[src/rtl/controle_cronometro.sv]
// Stopwatch master controller: debounces four buttons, runs the ZERADO/CONTANDO/PAUSADO/PARADO FSM,
// emits one-cycle command pulses and the 1 s tick. Define TOGGLE_START_EN for single-button start/stop.
module controle_cronometro #(
    parameter int DEBOUNCE_CYCLES = 500000,
    parameter int CLK_DIV         = 50000000
) (
    input  logic       clock,
    input  logic       reset,
    input  logic       btn_iniciar,
    input  logic       btn_pausar,
    input  logic       btn_parar,
    input  logic       btn_zerar,
    output logic       cmd_contar,
    output logic       cmd_pausar,
    output logic       cmd_parar,
    output logic       cmd_zerar,
    output logic       tick_seg,
    output logic [1:0] estado
);

    localparam int DBW = $clog2(DEBOUNCE_CYCLES);
    localparam int PW  = $clog2(CLK_DIV);

    // Button vector index doubles as the index of the command it requests.
    localparam int B_INI = 0;
    localparam int B_PAU = 1;
    localparam int B_PAR = 2;
    localparam int B_ZER = 3;

    typedef enum logic [1:0] {
        ZERADO   = 2'd0,
        CONTANDO = 2'd1,
        PAUSADO  = 2'd2,
        PARADO   = 2'd3
    } estado_t;

    logic [3:0]    btn;
    logic [3:0]    sync1_q, sync2_q;
    logic [3:0]    deb_q, deb_d, deb_dly_q;
    logic [3:0]    arm_q, arm_d;
    logic [3:0]    ev_q, ev_d;
    logic [1:0]    vld_q;
    estado_t       state_q, state_d;
    logic [3:0]    cmd_q, cmd_d;
    logic [PW-1:0] presc_q, presc_d;
    logic          counting;

    assign btn = {btn_zerar, btn_parar, btn_pausar, btn_iniciar};

    // A button only produces events once its synchronized level has been seen low
    // after reset, so a button held through reset release stays silent.
    assign arm_d = arm_q | ({4{vld_q[1]}} & ~sync2_q & ~deb_q);
    assign ev_d  = deb_q & ~deb_dly_q & arm_q;

    for (genvar gi = 0; gi < 4; gi++) begin : g_deb
        logic [DBW-1:0] cnt_q, cnt_d;
        logic           flip;

        always_comb begin
            cnt_d = '0;
            flip  = 1'b0;
            if (sync2_q[gi] != deb_q[gi]) begin
                if (cnt_q == DBW'(DEBOUNCE_CYCLES - 1)) flip  = 1'b1;
                else                                    cnt_d = cnt_q + 1'b1;
            end
        end

        always_ff @(posedge clock or negedge reset) begin
            if (!reset) cnt_q <= '0;
            else        cnt_q <= cnt_d;
        end

        assign deb_d[gi] = deb_q[gi] ^ flip;
    end

    always_ff @(posedge clock or negedge reset) begin
        if (!reset) begin
            sync1_q   <= '0;
            sync2_q   <= '0;
            deb_q     <= '0;
            deb_dly_q <= '0;
            arm_q     <= '0;
            ev_q      <= '0;
            vld_q     <= '0;
        end else begin
            sync1_q   <= btn;
            sync2_q   <= sync1_q;
            deb_q     <= deb_d;
            deb_dly_q <= deb_q;
            arm_q     <= arm_d;
            ev_q      <= ev_d;
            vld_q     <= {vld_q[0], 1'b1};
        end
    end

    // Priority zerar > parar > pausar > iniciar; an illegal event falls through to the next one.
    always_comb begin
        state_d = state_q;
        cmd_d   = '0;
        if (ev_q[B_ZER]) begin
            state_d      = ZERADO;
            cmd_d[B_ZER] = 1'b1;
        end else if (ev_q[B_PAR] && (state_q == CONTANDO || state_q == PAUSADO)) begin
            state_d      = PARADO;
            cmd_d[B_PAR] = 1'b1;
        end else if (ev_q[B_PAU] && state_q == CONTANDO) begin
            state_d      = PAUSADO;
            cmd_d[B_PAU] = 1'b1;
        end else if (ev_q[B_INI]) begin
`ifdef TOGGLE_START_EN
            if (state_q == CONTANDO || state_q == PAUSADO) begin
                state_d      = PARADO;
                cmd_d[B_PAR] = 1'b1;
            end else begin
                state_d      = CONTANDO;
                cmd_d[B_INI] = 1'b1;
            end
`else
            if (state_q != CONTANDO) begin
                state_d      = CONTANDO;
                cmd_d[B_INI] = 1'b1;
            end
`endif
        end
    end

    assign counting = (state_q == CONTANDO) || (state_q == PAUSADO);

    // Prescaler freezes in PARADO so a resumed second continues where it stopped.
    always_comb begin
        presc_d = presc_q;
        if (state_d == ZERADO)                         presc_d = '0;
        else if (counting && presc_q == PW'(CLK_DIV - 1)) presc_d = '0;
        else if (counting)                             presc_d = presc_q + 1'b1;
    end

    always_ff @(posedge clock or negedge reset) begin
        if (!reset) begin
            state_q <= ZERADO;
            cmd_q   <= '0;
            presc_q <= '0;
        end else begin
            state_q <= state_d;
            cmd_q   <= cmd_d;
            presc_q <= presc_d;
        end
    end

    assign tick_seg   = counting && (presc_q == PW'(CLK_DIV - 1));
    assign estado     = state_q;
    assign cmd_contar = cmd_q[B_INI];
    assign cmd_pausar = cmd_q[B_PAU];
    assign cmd_parar  = cmd_q[B_PAR];
    assign cmd_zerar  = cmd_q[B_ZER];

endmodule

[config.mk]
export PLATFORM = asap7
export DESIGN_NAME = controle_cronometro
export DESIGN_NICKNAME = d
export VERILOG_FILES = /design/src/rtl/controle_cronometro.sv
export SDC_FILE = /design/constraint.sdc
export NUM_CORES = 1
export LEC_CHECK = 0
export ABC_AREA = 0
export BUFFER_PORTS_ARGS = -buffer_cell BUFx2_ASAP7_75t_R
export CORE_ASPECT_RATIO = 0.9
export CORE_MARGIN = 1.2
export CORE_UTILIZATION = 50
export CORNER = BC
export CTS_CLUSTER_DIAMETER = 30
export DETAILED_ROUTE_END_ITERATION = 10
export PLACE_DENSITY = 0.73
export SYNTH_ARGS = -nofsm -noshare
export SYNTH_HDL_FRONTEND = slang
export SYNTH_SLANG_ARGS = --single-unit
[constraint.sdc]
# times in ps, capacitances in fF
create_clock -name clock -period 440 [get_ports clock]
set_input_delay 0 -clock clock [delete_from_list [all_inputs] [get_ports clock]]
set_output_delay 0 -clock clock [all_outputs]
set_load 1 [all_outputs]
==> summary.md, run 1 <==
### STA
* transition time of the tightest slew-check pin: 261 ps
* Slew Limit Headroom: 18.5%
* Min Clock Period, post-route: 279 ps
* Clock Skew: 4.75 ps
* final count of negative-setup-slack endpoints: 0
* final hold violation count: 3
* Total Negative Setup Slacks: 0 ps
* RSZ-0062 raised after global routing: false
* Final Max Slew Viols: 0
* maximum frequency from static timing analysis: 3590 MHz
* part of the cycle the worst path needs: 63.3%
* Worst Hold Margin: -2.08 ps

### Power
* power density cells: 7230 mW/mm2
* Peak VDD IR: 2540 uV
* power share of the clock group: 59.7%
* Tot Pwr: 798 uW
* net switching power: 239 uW
* fraction of power consumed by sequential logic: 34.9%
* power share of the combinational group: 5.5%
* switching share of total power: 29.9%
* static leakage: 48.0 nW
* design internal power: 559 uW

### Clock network
* maximum level of the CTS H-tree: 4
* count of buffers added by post-CTS timing repair for setup: 0
* total clock sinks: 134
* TritonCTS clock tree: done
* clock latency of the later-clocked register in the worst-skew pair: 64 ps
* number of buffers added by the clock tree synthesis step: 17
* Max clock buf depth: 2
* post-cts gate resize count: 0
* clock edge transition at the registers on the reported setup and hold paths: 13 ps
* CTS root buffer: BUFx4

### Placed design
* RD Place Congestion: 0.566
* total instance count after detailed placement: 823
* port bufs: 12
* placed wire-length estimate: 1020 um

### Die
* Total Die Area: 261 um2
* die width: 16.9 um
* y dimension of the die: 15.4 um
* num ports: 13
* Starting Density: 51.7%
* Core Region: 183 um2
* site row count: 47

### Synth
* largest cells by area after synthesis: DFFASRHQNx1, AND3x1, OR3x1, NAND2x1, OR4x1
* post-synthesis cell type with the largest combined area: DFFASRHQNx1
* yosys warns: 1
* proportion of register bits with asynchronous set or reset after synthesis: 100%
* sequential element share of the synthesized area: 53.7%
* gate count after technology mapping: 600
* most frequent cells after synthesis: DFFASRHQNx1, AND3x1, OR3x1
* Post-Synthesis Cell Area: 94.5 um2
* register bit count reported by yosys: 134
* most instantiated library cell after synthesis: DFFASRHQNx1
* number of library cell types mapped by synthesis: 33
* average size of a mapped cell: 0.158 um2
* Top FF cell, synth: DFFASRHQNx1
* area fraction of the dominant cell type after synthesis: 53.7%

### Final layout
* fraction of layout cells with a size suffix above 1: 21.1%
* multi-input combinational cell area: 39.9 um2
* area added between synthesis and finish: 16.7%
* Layout Utilization: 60.3%
* post-layout net count: 784
* Cell Count, Final, Fillers Out: 885
* number of fill cells: 908
* FF+latch area: 50.8 um2
* antenna diode instance count: 0

### Drt
* Routed M2 length: 603 um
* M4 WL post-DR: 105 um
* uppermost signal routing layer after detailed routing: M6
* routed via count: 6129
* Final ANT Viol Nets: 0
* WL/cell: 1.69 um
* DRC viols: 0
* Initial DRT Pass Iterations: 4
* DRC violation total after the first TritonRoute iteration: 173
* Detail Route M3 WL: 768 um
* total routed wirelength: 1500 um
* detail-routed via count per cell: 6.93

### Flow run
* number of violations of the max-capacitance limit: 0

### GRT
* total global routing track utilization: 7.28%
* via count of the first global-routing pass: 5607
* total congestion overflow after global routing: 0
* maximum number of pins on one net before global-route repair: 72
* wire length of the first global-routing pass: 2570 um

### Critical path
* type of destination of the critical path: output port
* kind of start point of the critical path: flop
* max incr delay on CP: 63 ps
* maximum fanout encountered on the critical timing path: 14
* startpoint-to-endpoint class of the critical path: flop to output port
* cells traversed along the worst timing path: XOR2x2 > AND5x1 > AND4x1 > BUFx2
* critical path's slowest cell: DFFASRHQNx1
* worst path arrival time: 279 ps
* critical path data required time: 440 ps

### Run status
* violated checks: negative hold slack
* run status: finished, violations left

### Hold path
* HP Class: input port to asynchronous set/reset pin

==> kinds of logic after synthesis <==
group	Yosys count	synth area share [%]
compound gates	55	7.02
buf+inv	69	3.96
simple gates	315	30.8
flops	134	53.7
xor+xnor	26	4.41
other cells	1	0.0463
==> layout by cell type, fill, tap and decap left out, types with 2 or more instances in the layout <==
cell type / instances
BUFx10: 16
OR4x1: 38
AND3x1: 67
AOI22x1: 5
NAND2x1: 54
NOR3x1: 4
INVx4: 5
OR3x1: 55
BUFx12: 2
INVx3: 3
AND4x1: 10
CKINVDCx5p33: 2
INVx5: 2
TIEHIx1: 135
OA211x2: 4
OR5x1: 12
OA21x2: 6
XOR2x2: 20
XNOR2x2: 6
INVx1: 51
OAI21x1: 27
DFFASRHQNx1: 134
AND5x1: 4
NOR2x1: 19
OA33x2: 3
BUFx2: 41
AOI21x1: 4
OR2x2: 22
AO32x1: 2
AO21x1: 2
AND2x2: 26
==> what timing repair did <==
| item | 4_1_cts | 5_1_grt |
|---|---|---|
| hold buffers | 30 | 0 |
| setup endpoints to repair | 0 | 0 |
| endpoints found under the hold margin | 67 | 0 |
==> stage by stage <==
stage	instance area, um2	worst slack [ps]
after global routing	110	153
final	110	161
after CTS	110	162
after detailed placement	103	182
after global placement	103	184
after floorplan	100	202
==> routing by layer <==
layer  global-route usage, %  up-vias
M1                         -     2316
M2                      17.4     3471
M3                      14.3      305
M4                      2.38       33
M5                      1.57        4
M6                         0        0
M7                         0        -
==> worst paths after layout <==
kind | from | end | slack (ps) | cells after the start
min in group clock | btn_parar | sync1_q[2] | 7 | 7
worst max-delay path | estado[1] | tick_seg | 161 | 4
worst min register to register | sync1_q[3] | sync2_q[3] | 30 | 1
max in group asynchronous | reset | sync1_q[1] | 343 | 6
worst max register to register | g_deb[2].cnt_q[0] | g_deb[2].cnt_q[16] | 179 | 5
worst min-delay path | reset | presc_q[25] | -2 | 7
==> power by group through the flow <==
stage               clock network (mW)  registers, mW  logic [mW]
floorplan                            0          0.283      0.0265
global placement                     0          0.284      0.0374
detailed placement                   0          0.284      0.0377
CTS                              0.480          0.278      0.0435
global route                     0.496          0.278      0.0470
finish                           0.476          0.278      0.0438
==> area by class of cell <==
cell class | count | area share (%)
flip-flops and latches | 134 | 46.0
multi-input cells | 396 | 36.2
tie cells | 135 | 5.35
repair buffers | 43 | 2.92
clock buffers | 20 | 3.63
well taps | 94 | 2.48
inverters | 51 | 2.02
clock inverters | 12 | 1.36
==> registers in the layout (all words and copies together) (netlist names) <==
register     cells
sync2_q          4
presc_q         26
g_deb.cnt_q     76
deb_q            4
cmd_q            4
vld_q            2
estado           2
arm_q            4
sync1_q          4
deb_dly_q        4
ev_q             4
==> critical path: cells and delay by family, from the launching register on <==
| kind | cells | cell delay, ps |
|---|---|---|
| and+or+nand+nor | 2 | 85 |
| xor gates and xnor gates | 1 | 40 |
| buffers and inverters | 1 | 25 |
| DFF | 1 | 63 |
Power figures use the tool's default switching activity.
==> run 2: changes to the inputs <==
--- a/config.mk
+++ b/config.mk
@@ -5,7 +5,7 @@
 export SDC_FILE = /design/constraint.sdc
 export NUM_CORES = 1
 export LEC_CHECK = 0
-export ABC_AREA = 0
+export ABC_AREA = 1
 export BUFFER_PORTS_ARGS = -buffer_cell BUFx2_ASAP7_75t_R
 export CORE_ASPECT_RATIO = 0.9
 export CORE_MARGIN = 1.2
@@ -13,7 +13,7 @@
 export CORNER = BC
 export CTS_CLUSTER_DIAMETER = 30
 export DETAILED_ROUTE_END_ITERATION = 10
-export PLACE_DENSITY = 0.73
+export PLACE_DENSITY = 0.76
 export SYNTH_ARGS = -nofsm -noshare
 export SYNTH_HDL_FRONTEND = slang
 export SYNTH_SLANG_ARGS = --single-unit
==> constraint.sdc (replaced) <==
# times in ps, capacitances in fF
create_clock -name clock -period 235 [get_ports clock]
set_input_delay 0 -clock clock [delete_from_list [all_inputs] [get_ports clock]]
set_output_delay 0 -clock clock [all_outputs]
set_load 1 [all_outputs]
==> summary.md, run 2 <==
### Run status
* run status: completed

### Critical path
* type of destination of the critical path: flop
* critical path data required time: 282 ps, -158 ps
* source of the worst register-to-register timing path: estado[0]
* worst reg2reg setup slack: 12 ps, -167 ps
* path depth of the worst reg2reg path: 7, +2
* Reg2Reg Capture Point: presc_q[7]
* worst path arrival time: 270 ps, -9 ps
* maximum fanout encountered on the critical timing path: 8, -6
* kind of start point of the critical path: flop
* startpoint-to-endpoint class of the critical path: flop to flop

### Hold path
* HP Class: input port to asynchronous set/reset pin

### STA
* part of the cycle the worst path needs: 94.9%
* Final Max Slew Viols: 0, unchanged
* RSZ-0062 raised after global routing: false
* Worst Hold Margin: 0.232 ps, +2.32 ps
* Clock Skew: 3.73 ps, -1.02 ps
* Min Clock Period, post-route: 223 ps
* Slew Limit Headroom: 75.9%, +57 points
* Total Negative Setup Slacks: 0 ps, unchanged
* transition time of the tightest slew-check pin: 77.2 ps, -184 ps
* setup slack after layout: 12.0 ps, -149 ps
* final count of negative-setup-slack endpoints: 0, unchanged
* final hold violation count: 0, -3
* maximum frequency from static timing analysis: 4490 MHz

### Final layout
* Regs by FF count: g_deb.cnt_q (76), presc_q (26)
* post-layout net count: 1035, +32%
* commonest non-fill, non-tap cell in the layout: NOR2x1
* fraction of layout cells with a size suffix above 1: 16.4%, -4.7 points
* number of flip-flops in the largest register: 76, unchanged
* commonest cells after routing, fill and taps aside: NOR2x1, TIEHIx1, DFFASRHQNx1
* area added between synthesis and finish: 15.6%
* register with the most flip-flops: g_deb.cnt_q
* antenna diode instance count: 0, unchanged

### Drt
* Final ANT Viol Nets: 0, unchanged
* DRC viols: 0, unchanged
* DRC violation total after the first TritonRoute iteration: 89, -49%
* WL/cell: 1.61 um, -5.1%
* total routed wirelength: 1840 um, +23%
* routed via count: 7373, +20%
* detail-routed via count per cell: 6.43, -7.1%
* Initial DRT Pass Iterations: 4, unchanged

### Placed design
* worst slack at placement: 13.8 ps, -168 ps
* port bufs: 12, unchanged
* RD Place Congestion: 0.572, +1.1%
* placed wire-length estimate: 1350 um, +33%

### Synth
* gate count after technology mapping: 830, +38%
* most frequent cells after synthesis: NOR2x1, DFFASRHQNx1, INVx1
* yosys warns: 1, unchanged
* register bit count reported by yosys: 134, unchanged
* area fraction of the dominant cell type after synthesis: 45.0%, -8.7 points
* number of library cell types mapped by synthesis: 30, -9.1%
* average size of a mapped cell: 0.136 um2, -14%
* proportion of register bits with asynchronous set or reset after synthesis: 100%, unchanged
* Top FF cell, synth: DFFASRHQNx1
* largest cells by area after synthesis: DFFASRHQNx1, NOR2x1, NAND2x1, AND3x1, OAI21x1
* sequential element share of the synthesized area: 45.0%, -8.7 points
* most instantiated library cell after synthesis: NOR2x1
* Post-Synthesis Cell Area: 113 um2, +19%
* post-synthesis cell type with the largest combined area: DFFASRHQNx1

### GRT
* wire length of the first global-routing pass: 3120 um, +21%
* via count of the first global-routing pass: 6790, +21%
* total congestion overflow after global routing: 0, unchanged
* maximum number of pins on one net before global-route repair: 46, -36%
* total global routing track utilization: 7.69%, +0.41 points

### Clock network
* Max clock buf depth: 2, unchanged
* number of buffers added by the clock tree synthesis step: 17, unchanged
* total clock sinks: 134, unchanged
* CTS root buffer: BUFx4
* TritonCTS clock tree: done
* clock latency of the later-clocked register in the worst-skew pair: 62 ps, -2 ps
* post-cts gate resize count: 0, unchanged
* clock edge transition at the registers on the reported setup and hold paths: 13 ps, about the same
* maximum level of the CTS H-tree: 4, unchanged

### Power
* static leakage: 60.3 nW, +25%
* power density cells: 11600 mW/mm2, +60%
* Peak VDD IR: 8720 uV, +240%

### Die
* die width: 18.2 um, +7.9%
* y dimension of the die: 16.7 um, +7.8%
* num ports: 13, unchanged
* site row count: 52, +11%
* Starting Density: 51.0%, -0.69 points
* Core Region: 221 um2, +21%
* Total Die Area: 304 um2, +16%

### Flow run
* number of violations of the max-capacitance limit: 0, unchanged

-- run 2: changes by cell type in the layout (fill, tap and decap cells not counted), sizes merged, moves of 8 or more --
| cell | before | now |
|---|---|---|
| NOR2 | 19 | 137 |
| BUF | 63 | 77 |
| AND4 | 10 | 18 |
| OAI21 | 27 | 46 |
| OR3 | 56 | 3 |
| AOI21 | 4 | 34 |
| OR4 | 39 | 12 |
| OR2 | 22 | 13 |
| OR5 | 12 | 0 |
| INV | 61 | 132 |
| NAND3 | 0 | 17 |
| AO21 | 2 | 29 |
| NAND2 | 54 | 121 |
-- run 2: how the worst max path moves through the flow --
stage / from / end / slack [ps]
after CTS: presc_q[14] / tick_seg / 12
after global placement: estado[0] / presc_q[13] / 17
after global routing: presc_q[14] / tick_seg / 3
after floorplan: ev_q[3] / presc_q[6] / 28
after detailed placement: estado[0] / presc_q[14] / 14
final: estado[0] / presc_q[7] / 12
-- run 2: kinds of logic (layout without fill, tap and decap cells) --
group / count (synthesis) / after routing / share of synthesized area [%]
AO/OA/AOI/OAI: 123 / 123 / 11.8
XOR/XNOR: 20 / 20 / 2.84
flip-flops: 134 / 134 / 45.0
buffers and inverters: 131 / 209 / 5.50
other: 1 / 135 / 0.0388
AND/OR/NAND/NOR: 421 / 421 / 34.8
-- run 2: cell type report --
cell class	instances	area [um2]
Inverter	123	5.47
Multi-Input combinational cell	564	55.8
Fill cell	1153	91.0
Sequential cell	134	50.8
Timing Repair Buffer	54	4.26
Clock buffer	23	4.37
Clock inverter	9	0.802
Tap cell	104	3.03
Tie cell	135	5.90
-- run 2: what timing repair did --
item,CTS,global route
hold endpoints to repair,138,0
setup buffers,1,0
setup endpoints to repair,1,0
hold buffers,29,0
-- run 2: where the power goes --
part           internal, mW  switching (mW)  total, mW
logic                0.0248          0.0613     0.0861
clock network         0.535           0.369      0.903
registers             0.508         0.00990      0.518
total                  1.07           0.440       1.51
-- run 2: layer usage --
| metal | vias to the layer above | track usage (%) | wire length, um |
|---|---|---|---|
| M1 | 2906 | - | - |
| M5 | 0 | 1.20 | 16 |
| M7 | - | 0 | 0 |
| M2 | 4136 | 20.1 | 801 |
| M4 | 21 | 2.12 | 130 |
| M6 | 0 | 0 | 0 |
| M3 | 310 | 14.5 | 894 |
-- run 2: metrics by stage --
stage | instance area [um2] | instances | power, mW | utilization, %
after detailed placement | 123 | 1084 | 0.604 | 55.6
after global placement | 123 | 1084 | 0.603 | 55.6
after CTS | 130 | 1146 | 1.51 | 58.9
final | 130 | 1146 | 1.51 | 58.9
after global routing | 130 | 1146 | 1.55 | 58.9
after floorplan | 119 | 964 | 0.579 | -
-- run 2: worst max-delay path, stage by stage, from the launching register on --
cell         delay, ps
DFFASRHQNx1         55
XNOR2x2             38
NOR2x1              13
OAI21x1             15
NAND2x1             38
BUFx3               29
NAND3x1             10
OAI21x1             10
==> run 3: changes to the inputs <==
--- a/config.mk
+++ b/config.mk
@@ -7,13 +7,14 @@
 export LEC_CHECK = 0
 export ABC_AREA = 1
 export BUFFER_PORTS_ARGS = -buffer_cell BUFx2_ASAP7_75t_R
-export CORE_ASPECT_RATIO = 0.9
+export CORE_ASPECT_RATIO = 0.75
 export CORE_MARGIN = 1.2
 export CORE_UTILIZATION = 50
 export CORNER = BC
 export CTS_CLUSTER_DIAMETER = 30
 export DETAILED_ROUTE_END_ITERATION = 10
 export PLACE_DENSITY = 0.76
+export REMOVE_ABC_BUFFERS = 1
 export SYNTH_ARGS = -nofsm -noshare
 export SYNTH_HDL_FRONTEND = slang
 export SYNTH_SLANG_ARGS = --single-unit
==> summary.md, run 3 (synthesized netlist as in run 2, its figures left out) <==
### Clock network
* clock latency of the later-clocked register in the worst-skew pair: 64 ps, +2 ps
* CTS root buffer: BUFx4
* total clock sinks: 134, unchanged
* number of buffers added by the clock tree synthesis step: 17, unchanged
* clock edge transition at the registers on the reported setup and hold paths: 12 ps, about the same
* Max clock buf depth: 2, unchanged
* TritonCTS clock tree: done
* maximum level of the CTS H-tree: 4, unchanged

### GRT
* total congestion overflow after global routing: 0, unchanged
* via count of the first global-routing pass: 6794, +0.059%
* wire length of the first global-routing pass: 3270 um, +5.1%
* total global routing track utilization: 8.16%, +0.48 points
* maximum number of pins on one net before global-route repair: 48, +4.3%

### Placed design
* worst slack at placement: 27.1 ps, +13.3 ps
* RD Place Congestion: 0.561, -2.0%
* placed wire-length estimate: 1420 um, +5.2%
* port bufs: 12, unchanged

### Critical path
* path depth of the worst reg2reg path: 8, +1
* cells traversed along the worst timing path: INVx1 > NAND2x1 > NOR2x1 > NAND2x1 > NOR2x1 > NAND2x2 > INVx1 > BUFx2
* maximum fanout encountered on the critical timing path: 4, -4
* kind of start point of the critical path: flop
* critical path's slowest cell: DFFASRHQNx1
* termination of the worst setup path: tick_seg
* Critical Path Start: presc_q[17]
* max incr delay on CP: 54 ps, about the same
* worst reg2reg setup slack: 17 ps, +5 ps
* startpoint-to-endpoint class of the critical path: flop to output port
* type of destination of the critical path: output port
* Reg2Reg Capture Point: presc_q[6]
* critical path data required time: 235 ps, -47 ps
* source of the worst register-to-register timing path: estado[0]
* worst path arrival time: 220 ps, -50 ps

### Power
* Peak VDD IR: 4430 uV, -49%
* power density cells: 11400 mW/mm2, -1.1%
* Tot Pwr: 1.50 mW, -0.64%
* static leakage: 60.6 nW, +0.48%

### Final layout
* Regs by FF count: g_deb.cnt_q (76), presc_q (26)
* post-layout net count: 1037, +0.19%
* commonest cells after routing, fill and taps aside: NOR2x1, TIEHIx1, DFFASRHQNx1
* Layout Utilization: 59.8%, +0.87 points
* register with the most flip-flops: g_deb.cnt_q
* area added between synthesis and finish: 16.2%
* antenna diode instance count: 0, unchanged
* fraction of layout cells with a size suffix above 1: 16.6%, +0.16 points
* commonest non-fill, non-tap cell in the layout: NOR2x1
* number of flip-flops in the largest register: 76, unchanged

### Drt
* DRC viols: 0, unchanged
* WL/cell: 1.71 um, +6.2%
* M4 WL post-DR: 156 um, +20%
* Final ANT Viol Nets: 0, unchanged
* Routed M2 length: 824 um, +2.9%
* total routed wirelength: 1940 um, +5.4%
* Initial DRT Pass Iterations: 4, unchanged
* routed via count: 7467, +1.3%
* DRC violation total after the first TritonRoute iteration: 147, +65%
* Detail Route M3 WL: 934 um, +4.5%
* detail-routed via count per cell: 6.56, +2.0%

### STA
* Worst Hold Margin: 1.60 ps, +1.37 ps
* maximum frequency from static timing analysis: 4550 MHz, +1.4%
* final count of negative-setup-slack endpoints: 0, unchanged
* RSZ-0062 raised after global routing: false
* Slew Limit Headroom: 45.6%, -30 points
* Clock Skew: 4.20 ps, +0.476 ps
* transition time of the tightest slew-check pin: 174 ps, +96.9 ps
* part of the cycle the worst path needs: 93.5%, -1.4 points
* setup slack after layout: 15.2 ps, +3.18 ps
* Min Clock Period, post-route: 220 ps, -3.18 ps
* final hold violation count: 0, unchanged
* Total Negative Setup Slacks: 0 ps, unchanged
* Final Max Slew Viols: 0, unchanged

### Run status
* run status: completed

### Die
* Total Die Area: 304 um2, +0.22%
* Core Region: 219 um2, -0.95%
* Starting Density: 51.5%, +0.49 points
* y dimension of the die: 15.4 um, -7.5%
* die width: 19.7 um, +8.3%
* num ports: 13, unchanged
* site row count: 47, -9.6%

### Hold path
* HP Class: input port to asynchronous set/reset pin

### Flow run
* number of violations of the max-capacitance limit: 0, unchanged

## run 3: cell types whose count changed in the layout (fill, tap and decap cells not counted), sizes merged
cell     previous run  this run
CKINVDC             0         4
BUF                77        75
## run 3: worst min-delay path by stage
stage | start | end | slack, ps
after floorplan | reset | arm_q[0] | -17
after global placement | btn_parar | sync1_q[2] | 1
after detailed placement | btn_iniciar | sync1_q[0] | 1
after CTS | reset | g_deb[0].cnt_q[0] | 1
after global routing | reset | cmd_q[3] | 3
final | reset | g_deb[0].cnt_q[0] | 2
## run 3: worst max-delay path, delay by kind of cell, from the launching register on
| family | cells | cell delay, ps |
|---|---|---|
| simple gates | 5 | 65 |
| buf+inv | 3 | 36 |
| flops | 1 | 54 |
## run 3: timing repair
action                                 in CTS  in global routing
hold buffers                               29                  0
endpoints found under the hold margin      51                  0
gates resized for setup                     0                  0
setup buffers                               2                  0
setup endpoints to repair                   1                  0
## run 3: final cells by class
type	instances	area, um2
Multi-Input combinational cell	564	55.8
Tie cell	135	5.90
Timing Repair Buffer	56	4.49
Clock inverter	13	2.19
Clock buffer	19	3.72
Tap cell	94	2.74
Sequential cell	134	50.8
Fill cell	1132	88.2
Inverter	123	5.47
## run 3: report_power, final
group          total (mW)  internal [mW]  leakage, nW  switching [mW]
combinational      0.0866         0.0250         42.3          0.0615
clock               0.894          0.483         4.58           0.410
sequential          0.517          0.507         13.7         0.00979
total                1.50           1.02         60.6           0.482
## run 3: metal layers
metal	global-route usage (%)	up-vias	part of all wire (%)
M3	15.0	344	48
M7	0	-	0
M6	0	0	0
M5	1.69	0	1.4
M4	2.05	34	8.0
M2	21.4	4179	42
M1	-	2910	-
## run 3: metrics by stage
stage,instances,area (um2)
after global placement,1075,123
after detailed placement,1075,123
after global routing,1138,131
after floorplan,956,118
final,1138,131
after CTS,1138,131
